## config.mk

```make
export PLATFORM = asap7
export DESIGN_NAME = zero_count_stream
export DESIGN_NICKNAME = d
export VERILOG_FILES = /design/src/rtl/zero_count_stream.sv
export SDC_FILE = /design/constraint.sdc
export NUM_CORES = 1
export LEC_CHECK = 0
export BUFFER_PORTS_ARGS = -buffer_cell BUFx2_ASAP7_75t_R
export CAP_MARGIN = 20
export CORE_ASPECT_RATIO = 1.5
export CORE_MARGIN = 2
export CORE_UTILIZATION = 59
export CORNER = BC
export CTS_BUF_LIST = BUFx8_ASAP7_75t_R
export DETAILED_ROUTE_END_ITERATION = 6
export PLACE_DENSITY = 0.83
export SLEW_MARGIN = 0
export SYNTH_ARGS = -nofsm -noshare
export SYNTH_HDL_FRONTEND = slang
export SYNTH_SLANG_ARGS = --single-unit
```

## constraint.sdc

```tcl
# times in ps, capacitances in fF
create_clock -name clk -period 240 [get_ports clk]
set_input_delay 12 -clock clk [delete_from_list [all_inputs] [get_ports clk]]
set_output_delay 12 -clock clk [all_outputs]
set_load 0.5 [all_outputs]
```

## src/rtl/zero_count_stream.sv

```systemverilog
// Streaming trailing/leading zero counter: accepts one word per handshake and scans it
// SLICE_WIDTH bits per cycle, producing the count with full valid/ready back-pressure.
module zero_count_stream #(
    parameter int unsigned DATA_WIDTH  = 32,
    parameter int unsigned SLICE_WIDTH = 8,
    localparam int unsigned CW         = $clog2(DATA_WIDTH) + 1
) (
    input  logic                  clk,
    input  logic                  resetn,
    input  logic [DATA_WIDTH-1:0] din,
    input  logic                  mode,
    input  logic                  din_vld,
    output logic                  din_rdy,
    output logic [CW-1:0]         dout,
    output logic                  dout_zero,
    output logic                  dout_vld,
    input  logic                  dout_rdy
);

    localparam int unsigned NSLICE = DATA_WIDTH / SLICE_WIDTH;
    localparam int unsigned IW     = (NSLICE > 1) ? $clog2(NSLICE) : 1;

    typedef enum logic [1:0] {
        IDLE = 2'd0,
        SCAN = 2'd1,
        DONE = 2'd2
    } state_t;

    state_t                  state, state_next;
    logic [DATA_WIDTH-1:0]   word, word_next;
    logic [IW-1:0]           idx, idx_next;
    logic [CW-1:0]           acc, acc_next;
    logic [CW-1:0]           dout_next;
    logic                    dout_zero_next;
    logic                    din_rdy_next;
    logic                    dout_vld_next;
    logic [SLICE_WIDTH-1:0]  slice;

    // Leading-zero requests are stored mirrored so the scan always runs from bit 0.
    function automatic logic [DATA_WIDTH-1:0] bit_reverse(input logic [DATA_WIDTH-1:0] d);
        logic [DATA_WIDTH-1:0] r;
        r = '0;
        for (int i = 0; i < int'(DATA_WIDTH); i++) begin
            r[i] = d[int'(DATA_WIDTH) - 1 - i];
        end
        return r;
    endfunction

    // Trailing zeros of a nonzero slice; the lowest set bit wins.
    function automatic logic [CW-1:0] slice_tz(input logic [SLICE_WIDTH-1:0] s);
        logic [CW-1:0] tz;
        tz = '0;
        for (int i = int'(SLICE_WIDTH) - 1; i >= 0; i--) begin
            if (s[i]) begin
                tz = CW'(i);
            end
        end
        return tz;
    endfunction

    // The stored word is shifted down each scan cycle, so the current slice is always at the bottom.
    assign slice = word[SLICE_WIDTH-1:0];

    always_ff @(posedge clk or negedge resetn) begin
        if (!resetn) begin
            state     <= IDLE;
            word      <= '0;
            idx       <= '0;
            acc       <= '0;
            dout      <= '0;
            dout_zero <= 1'b0;
            din_rdy   <= 1'b1;
            dout_vld  <= 1'b0;
        end else begin
            state     <= state_next;
            word      <= word_next;
            idx       <= idx_next;
            acc       <= acc_next;
            dout      <= dout_next;
            dout_zero <= dout_zero_next;
            din_rdy   <= din_rdy_next;
            dout_vld  <= dout_vld_next;
        end
    end

    always_comb begin
        state_next     = state;
        word_next      = word;
        idx_next       = idx;
        acc_next       = acc;
        dout_next      = dout;
        dout_zero_next = dout_zero;

        unique case (state)
            IDLE: begin
                if (din_vld && din_rdy) begin
                    word_next  = mode ? bit_reverse(din) : din;
                    idx_next   = '0;
                    acc_next   = '0;
                    state_next = SCAN;
                end
            end
            SCAN: begin
                if (|slice) begin
                    dout_next      = acc + slice_tz(slice);
                    dout_zero_next = 1'b0;
                    state_next     = DONE;
                end else if (idx == IW'(NSLICE - 1)) begin
                    dout_next      = CW'(DATA_WIDTH);
                    dout_zero_next = 1'b1;
                    state_next     = DONE;
                end else begin
                    acc_next  = acc + CW'(SLICE_WIDTH);
                    idx_next  = idx + IW'(1);
                    word_next = word >> SLICE_WIDTH;
                end
            end
            DONE: begin
                if (dout_vld && dout_rdy) begin
                    state_next = IDLE;
                end
            end
            default: begin
                state_next = IDLE;
            end
        endcase

        // Handshake flags are registered copies of the next state, never of the inputs.
        din_rdy_next  = (state_next == IDLE);
        dout_vld_next = (state_next == DONE);
    end

endmodule
```

==> results of run 1 <==
[cell usage after synthesis]
master | n | area [um^2]
OAI21x1 | 5 | 0.583
AND4x2 | 2 | 0.233
AO221x2 | 3 | 0.481
BUFx4 | 1 | 0.102
AOI221x1 | 2 | 0.408
OA221x2 | 1 | 0.233
TIEHIx1 | 1 | 0.0437
OR3x4 | 4 | 0.525
AO32x1 | 4 | 0.467
OR3x1 | 13 | 1.14
BUFx2 | 10 | 0.729
INVx1 | 46 | 2.01
OR2x2 | 2 | 0.175
AO21x1 | 41 | 3.59
OA211x2 | 15 | 1.75
AND3x1 | 3 | 0.262
DFFASRHQNx1 | 47 | 17.8
AND5x2 | 1 | 0.292
AO221x1 | 13 | 1.90
NOR2x1 | 2 | 0.175
AO22x1 | 15 | 1.97
AND4x1 | 1 | 0.102
BUFx4f | 1 | 0.117
OA21x2 | 3 | 0.306
NOR3x1 | 1 | 0.160
NAND2x1 | 7 | 0.612
BUFx8 | 3 | 0.525
AND2x2 | 37 | 3.24
OAI22x1 | 1 | 0.146
NOR2x2 | 1 | 0.146
BUFx6f | 1 | 0.146
AOI21x1 | 3 | 0.350
BUFx3 | 6 | 0.525
AND3x2 | 1 | 0.102
[cell type report]
class,instances,share of cell area [%]
Clock inverter,3,0.477
Sequential cell,47,36.4
Inverter,46,4.11
Clock buffer,5,1.79
Tie cell,47,4.20
Tap cell,74,4.41
Timing Repair Buffer,59,9.09
Multi-Input combinational cell,181,39.5
[how the worst max path moves through the flow]
stage | end | slack [ps] | cells after the start
floorplan | acc[4] | 52 | 5
global placement | acc[4] | 33 | 5
detailed placement | word[18] | 32 | 5
CTS | word[11] | 30 | 5
global route | word[3] | 19 | 5
finish | word[16] | 21 | 5
[report_power, final]
| group | total (uW) | switching, uW | leakage (uW) | internal [uW] |
|---|---|---|---|---|
| Clock | 206 | 104 | 0.000924 | 102 |
| Sequential | 524 | 73.6 | 0.00521 | 450 |
| Combinational | 651 | 334 | 0.0171 | 316 |
[registers in the layout, summed over array words and instances, names as in the netlist]
register	cells
din_rdy	1
acc	3
dout_vld	1
dout_zero	1
idx	2
state	1
dout	6
word	32
[metrics by stage]
| step | cell area (um^2) | power (uW) |
|---|---|---|
| 2_1_floorplan | 43.4 | 1080 |
| 3_3_place_gp | 47.5 | 1160 |
| 3_5_place_dp | 47.5 | 1170 |
| 4_1_cts | 48.9 | 1380 |
| 5_1_grt | 48.9 | 1420 |
| 6_report | 48.9 | 1380 |
[timing repair]
action                                  in CTS  in global routing
endpoints found under the hold margin       36                  1
hold buffers                                 3                  1
endpoints found under the setup margin       0                  0
gates resized for setup                      0                  0
[cell families (layout without fill, tap and decap cells)]
logic type,count (synthesis),after routing,share of synthesized area [%]
other,1,47,0.106
and+or+nand+nor,75,75,17.3
buffers and inverters,68,113,10.0
AOI/OAI and AO/OA,106,106,29.4
DFF,47,47,43.1
[critical path, delay by kind of cell (launching register included)]
kind | cells | cell delay, ps
and+or+nand+nor | 2 | 68
AOI/OAI and AO/OA | 2 | 41
buffers and inverters | 1 | 30
DFF | 1 | 52
[layer usage]
layer  share of wire [%]  GRT usage, %
M3                    53          15.0
M5                   5.7          3.11
M7                  0.55         0.329
M6                     0             0
M2                    32          12.9
M4                   8.9          2.18
==> qor.csv, run 1 <==
stage;metric;value;unit
outcome;status;finished, final reports clean;
hold_path;worst hold path startpoint;din[24];
clocking;TritonCTS clock tree;built;
floorplan;Placeable Area;67.4;um^2
run;Max-Cap Viols;0;
hold_path;worst-case hold path end point;word[24];
synthesis;number of synthesized register bits;47;
placed_design;DP HPWL;713;um
floorplan;Die Span X;10.8;um
finish;Layout area overhead;18.3;%
worst_setup_path;flop2flop setup slack;21;ps
synthesis;Seq/Total Area, Yosys;43.1;%
global_routing;vias in the first global route;2803;
worst_setup_path;Data arrival, critical path;242;ps
placed_design;total placed cells including tap cells;450;
clocking;worst skew pair latency;38;ps
pwr;worst vdd ir;7000;uV
sta;setup ws final;21.4;ps
finish;most frequent cells in the layout;BUFx2, DFFASRHQNx1, TIEHIx1;
global_routing;largest net degree at the start of global routing;37;
worst_setup_path;CP max FO;30;
finish;diode count;0;
route;final routed DRC violation total;0;
placed_design;# port buffers;45;
worst_setup_path;CP Launch Type;flip-flop;
worst_setup_path;reg2reg end;word[16];
route;M4 WL post-DR;82;um
placed_design;Placer Congestion;0.612;
worst_setup_path;Crit Path Category;reg -> reg;
route;Pre-antenna DRT Iters;4;
clocking;Reg clk slew, reported paths;15;ps
route;Vias;3119;
synthesis;Gate Count Post-Synth;297;
hold_path;Worst Hold Class;in -> reg;
sta;Setup-failing EPs final;0;
pwr;Pleak;0.0232;uW
worst_setup_path;CP required;264;ps
worst_setup_path;CP Capture Type;flip-flop;
finish;number of fill cells;367;
clocking;clock sinks;47;
pwr;P per Cell Area;28200;mW/mm^2
floorplan;total die area;154;um^2
floorplan;FP Rows;37;
synthesis;Mapped Area;41.3;um^2
clocking;root buf cell;BUFx8;
route;Antenna Nets Post-Route;0;
route;M3 WL post-DR;485;um
route;drt initial violations;124;
clocking;deepest clock path buffer count;2;
finish;Layout Nets;424;
clocking;H-tree levels;2;
sta;Max Slew Vio Count;0;
synthesis;Synth Warn #;1;
finish;layout cell share with drive strength beyond 1;35.3;%
floorplan;IO Count;46;
floorplan;initial core utilization;61.3;%
sta;post-route minimum period;219;ps
worst_setup_path;critical path, cell by cell;AND4x2 > AND5x2 > BUFx3 > OA211x2 > AO21x1;
worst_setup_path;Reg2Reg Depth;5;
worst_setup_path;slowest library cell on the worst path;DFFASRHQNx1;
route;WL M2;289;um
floorplan;die height;14.3;um
finish;Non-Filler Instances;462;
sta;RSZ-0062 raised after global routing;false;
synthesis;Yosys cell types;34;
global_routing;first-pass GRT wire length;1410;um
sta;Post-Route Setup TNS;0;ps
finish;multi-input logic area;19.3;um^2
clocking;CTS buffer count;5;
sta;Slew HR;59.5;%
sta;Fin Hold WS;0.780;ps
sta;clk_skew;2.57;ps
sta;Least-Margin Pin Slew;130;ps
finish;Finished Core Util;72.6;%
worst_setup_path;Worst Setup SP;word[7];
finish;commonest non-fill, non-tap cell in the layout;BUFx2;
route;DR vias/cell;6.75;
synthesis;Mapped Avg Cell Area;0.139;um^2
hold_path;hold path depth;3;
placed_design;dpl ws;32.3;ps
route;WL/cell;1.98;um
global_routing;GRT Overall Usage;6.88;%
route;Post-Route WL;917;um
sta;Final Hold Viols;0;
global_routing;GRT overflow;0;
finish;FF+latch area;17.8;um^2
worst_setup_path;r2r startpoint;word[7];
worst_setup_path;peak per-stage delay on the critical path;52;ps
sta;max frequency;4.57;GHz
clocking;post-CTS setup buffers;0;
sta;fin crit share;91.1;%
Power figures use the tool's default switching activity.
==> run 2, diff against run 1 <==
Settings changed: CAP_MARGIN 20 to 10, CORE_UTILIZATION 59 to 40, HOLD_SLACK_MARGIN set to 12.0, PLACE_DENSITY 0.83 to unset.
==> qor.csv, run 2 (synthesized netlist as in run 1, its figures left out) <==
stage;metric;value;unit
finish;Largest Register;word;
worst_setup_path;worst setup path endpoint;acc[4];
hold_path;Worst Hold Class;in -> reg;
clocking;Reg clk slew, reported paths;13;ps
worst_setup_path;CP Launch Type;flip-flop;
floorplan;total die area;202;um^2
pwr;Design Power;1410;uW
worst_setup_path;CP required;264;ps
global_routing;largest net degree at the start of global routing;36;
route;Antenna Nets Post-Route;0;
sta;max frequency;4.56;GHz
clocking;TritonCTS clock tree;built;
global_routing;first-pass GRT wire length;1510;um
route;WL/cell;1.99;um
sta;Max Slew Vio Count;0;
worst_setup_path;flop2flop setup slack;21;ps
pwr;worst vdd ir;5510;uV
worst_setup_path;critical path, cell by cell;AND4x2 > AND5x2 > BUFx3 > AO21x1 > AND3x2;
placed_design;DP HPWL;740;um
route;DR vias/cell;6.38;
run;Max-Cap Viols;0;
route;Vias;3147;
finish;number of flip-flops in the largest register;32;
sta;Setup-failing EPs final;0;
finish;number of fill cells;577;
worst_setup_path;Worst Setup SP;word[5];
sta;Fin Hold WS;12.4;ps
finish;Non-Filler Instances;493;
worst_setup_path;CP Capture Type;flip-flop;
worst_setup_path;r2r startpoint;word[5];
floorplan;die height;16.5;um
finish;layout cell share with drive strength beyond 1;37.5;%
finish;biggest regs;word x32, dout x6, acc x3;
sta;Least-Margin Pin Slew;78.4;ps
sta;Slew HR;75.5;%
clocking;post-cts sizing count;0;
worst_setup_path;CP max FO;30;
finish;most frequent cells in the layout;BUFx2, INVx1, DFFASRHQNx1, TIEHIx1, AO21x1;
worst_setup_path;reg2reg end;acc[4];
route;drt initial violations;93;
clocking;H-tree levels;2;
clocking;clock sinks;47;
worst_setup_path;Data arrival, critical path;243;ps
floorplan;FP Rows;45;
global_routing;vias in the first global route;2925;
sta;Final Hold Viols;0;
worst_setup_path;Crit Path Category;reg -> reg;
outcome;status;finished, final reports clean;
floorplan;Placeable Area;99.7;um^2
sta;post-route minimum period;219;ps
finish;Layout area overhead;22.6;%
sta;Post-Route Setup TNS;0;ps
finish;diode count;0;
clocking;root buf cell;BUFx8;
route;Post-Route WL;982;um
sta;clk_skew;2.14;ps
sta;fin crit share;91.4;%
finish;Layout Nets;439;
route;final routed DRC violation total;0;
pwr;P per Cell Area;27900;mW/mm^2
floorplan;IO Count;46;
floorplan;initial core utilization;41.5;%
clocking;CTS buffer count;5;
finish;commonest non-fill, non-tap cell in the layout;BUFx2;
pwr;Pleak;0.0241;uW
global_routing;GRT overflow;0;
finish;Finished Core Util;50.8;%
floorplan;Die Span X;12.3;um
clocking;deepest clock path buffer count;2;
clocking;worst skew pair latency;38;ps
global_routing;GRT Overall Usage;5.94;%
placed_design;Placer Congestion;0.558;
route;Pre-antenna DRT Iters;3;
worst_setup_path;peak per-stage delay on the critical path;53;ps
sta;RSZ-0062 raised after global routing;false;
worst_setup_path;Reg2Reg Depth;5;
placed_design;# port buffers;45;
placed_design;total placed cells including tap cells;466;
worst_setup_path;slowest library cell on the worst path;DFFASRHQNx1;
==> run 2: how the worst min path moves through the flow <==
| stage | startpoint | end | slack [ps] | cells after the start |
|---|---|---|---|---|
| global route | din[0] | word[0] | 12 | 4 |
| floorplan | resetn | din_rdy | -14 | 0 |
| detailed placement | dout_rdy | dout_vld | 32 | 3 |
| finish | din[3] | word[3] | 12 | 4 |
| global placement | dout_rdy | dout_vld | 32 | 3 |
| CTS | din[3] | word[3] | 12 | 4 |
==> run 2: final cells by class <==
class	count	area, um^2	area share [%]
multi-input combinational	181	19.3	38.1
clock buffer	7	1.22	2.42
clock inverter	1	0.0437	0.0863
inverter	46	2.01	3.97
timing repair buffer	74	5.60	11.0
tie	47	2.06	4.05
sequential	47	17.8	35.1
tap	90	2.62	5.18
==> run 2: critical path, delay by kind of cell (launching register included) <==
| family | cells | cell delay (ps) |
|---|---|---|
| AND/OR/NAND/NOR | 3 | 88 |
| flip-flops | 1 | 53 |
| AO/OA/AOI/OAI | 1 | 21 |
| buffers and inverters | 1 | 30 |
==> run 2: metal layers <==
| metal | vias to the layer above | share of wire, % | wire (um) | global-route usage (%) |
|---|---|---|---|---|
| M1 | 1198 | - | - | - |
| M2 | 1783 | 33 | 328 | 10.7 |
| M3 | 141 | 54 | 533 | 13.4 |
| M4 | 25 | 7.8 | 77 | 2.31 |
| M5 | 0 | 4.4 | 43 | 2.34 |
| M6 | 0 | 0 | 0 | 0 |
| M7 | - | 0 | 0 | 0 |
==> run 2: repair_timing <==
item                                    4_1_cts  5_1_grt
endpoints found under the setup margin        0        0
hold endpoints to repair                     47        0
setup buffers                                 0        0
hold buffers                                 19        0
==> run 2: power by group <==
part,total (uW),internal [uW],switching [uW]
Combinational,659,325,335
Clock,229,133,96.4
Sequential,524,450,73.7
Total,1410,908,505
==> run 2: metrics by stage <==
step                setup slack [ps]  cell area [um^2]
floorplan                       52.0              43.4
detailed placement              30.4              48.1
finish                          20.7              50.7
global route                    19.8              50.7
global placement                31.4              48.1
CTS                             28.4              50.7
==> run 3, diff against run 2 <==
Settings changed: GPL_TIMING_DRIVEN set to 0.
==> qor.csv, run 3 (synthesized netlist as in run 1, its figures left out) <==
stage;metric;value;unit
route;Pre-antenna DRT Iters;4;
route;DR vias/cell;6.26;
worst_setup_path;Largest delay share family, worst path;flip-flops;
floorplan;die height;16.5;um
worst_setup_path;critical path, cell by cell;INVx1 > AND5x2 > BUFx2 > OA211x2 > AO21x1;
sta;Fin Hold WS;9.93;ps
finish;biggest regs;word x32, dout x6, acc x3;
clocking;root buf cell;BUFx8;
sta;Final Hold Viols;0;
clocking;post-cts sizing count;0;
finish;Largest Register;word;
sta;max frequency;4.81;GHz
sta;Setup-failing EPs final;0;
clocking;post-CTS setup buffers;0;
finish;Non-Filler Instances;505;
floorplan;initial core utilization;41.5;%
floorplan;FP Rows;45;
finish;number of flip-flops in the largest register;32;
worst_setup_path;Worst path depth;5;
clocking;H-tree levels;2;
finish;most frequent cells in the layout;BUFx2, DFFASRHQNx1, TIEHIx1;
placed_design;# port buffers;45;
global_routing;largest net degree at the start of global routing;48;
worst_setup_path;flop2flop setup slack;32;ps
sta;Max Slew Vio Count;0;
worst_setup_path;CP Launch Type;flip-flop;
sta;Least-Margin Pin Slew;165;ps
worst_setup_path;Buf+Inv Stages, Crit Path;2;
worst_setup_path;r2r startpoint;state[0];
worst_setup_path;Reg2Reg Depth;5;
clocking;clock sinks;47;
floorplan;IO Count;46;
placed_design;Placer Congestion;0.570;
worst_setup_path;slowest library cell on the worst path;DFFASRHQNx1;
finish;Layout area overhead;25.4;%
worst_setup_path;Data arrival, critical path;232;ps
run;Max-Cap Viols;0;
clocking;TritonCTS clock tree;built;
route;Vias;3159;
clocking;Reg clk slew, reported paths;14;ps
floorplan;Placeable Area;99.7;um^2
finish;commonest non-fill, non-tap cell in the layout;BUFx2;
finish;Layout Nets;451;
sta;RSZ-0062 raised after global routing;false;
clocking;worst skew pair latency;37;ps
sta;post-route minimum period;208;ps
worst_setup_path;CP max FO;10;
worst_setup_path;reg2reg end;word[22];
floorplan;Die Span X;12.3;um
route;Post-Route WL;1020;um
route;WL M2;336;um
global_routing;GRT overflow;0;
sta;Post-Route Setup TNS;0;ps
pwr;worst vdd ir;7100;uV
finish;Finished Core Util;52.0;%
clocking;CTS buffer count;5;
sta;setup ws final;32.1;ps
route;M3 WL post-DR;568;um
placed_design;total placed cells including tap cells;478;
placed_design;dpl ws;38.7;ps
global_routing;first-pass GRT wire length;1580;um
finish;diode count;0;
pwr;P per Cell Area;27600;mW/mm^2
worst_setup_path;Crit Path Category;reg -> reg;
outcome;status;finished, final reports clean;
route;final routed DRC violation total;0;
placed_design;DP HPWL;809;um
pwr;Pleak;0.0251;uW
route;drt initial violations;137;
route;WL/cell;2.02;um
global_routing;vias in the first global route;2950;
sta;clk_skew;2.01;ps
worst_setup_path;CP required;264;ps
clocking;Hold Buf Count CTS;19;
route;Antenna Nets Post-Route;0;
worst_setup_path;peak per-stage delay on the critical path;63;ps
route;M4 WL post-DR;78;um
floorplan;total die area;202;um^2
hold_path;Worst Hold Class;in -> async;
clocking;deepest clock path buffer count;2;
sta;fin crit share;86.6;%
finish;layout cell share with drive strength beyond 1;39.5;%
worst_setup_path;CP Capture Type;flip-flop;
sta;Slew HR;48.4;%
global_routing;GRT Overall Usage;6.23;%
[run 3: through the flow]
stage	cell area (um^2)	power (uW)
finish	51.8	1430
global route	51.8	1480
CTS	51.8	1440
detailed placement	49.3	1210
global placement	49.3	1210
floorplan	43.4	1080
[run 3: worst register-to-register path, stage by stage (launching register included)]
cell and delay, ps:
DFFASRHQNx1 63, INVx1 27, AND5x2 38, BUFx2 27, OA211x2 26, AO21x1 13
[run 3: how the worst max path moves through the flow]
stage / start / to / slack [ps]
3_5_place_dp: state[0] / word[21] / 39
2_1_floorplan: word[5] / acc[4] / 52
5_1_grt: state[0] / word[22] / 28
3_3_place_gp: state[0] / word[22] / 38
6_report: state[0] / word[22] / 32
4_1_cts: state[0] / word[22] / 36
[run 3: final cells by class]
class                   instances  area [um^2]
plain buffers                  22         2.14
clock buffers                   6         1.05
clock inverters                 2        0.131
fillers                       572         47.9
inverters                      46         2.01
multi-input cells             181         19.3
flip-flops and latches         47         17.8
well taps                      90         2.62
tie cells                      47         2.06
repair buffers                 64         4.67
[run 3: power breakdown]
group          internal (uW)  total [uW]  switching, uW
Clock                    117         216           99.7
Combinational            349         686            337
Sequential               451         528           77.5
Total                    916        1430            514
[run 3: routing by layer]
| metal | global-route usage (%) | vias to the layer above | share of wire (%) |
|---|---|---|---|
| M1 | - | 1222 | - |
| M2 | 11.6 | 1766 | 33 |
| M3 | 14.2 | 146 | 56 |
| M4 | 2.15 | 25 | 7.7 |
| M5 | 2.02 | 0 | 3.3 |
| M6 | 0 | 0 | 0 |
| M7 | 0 | - | 0 |
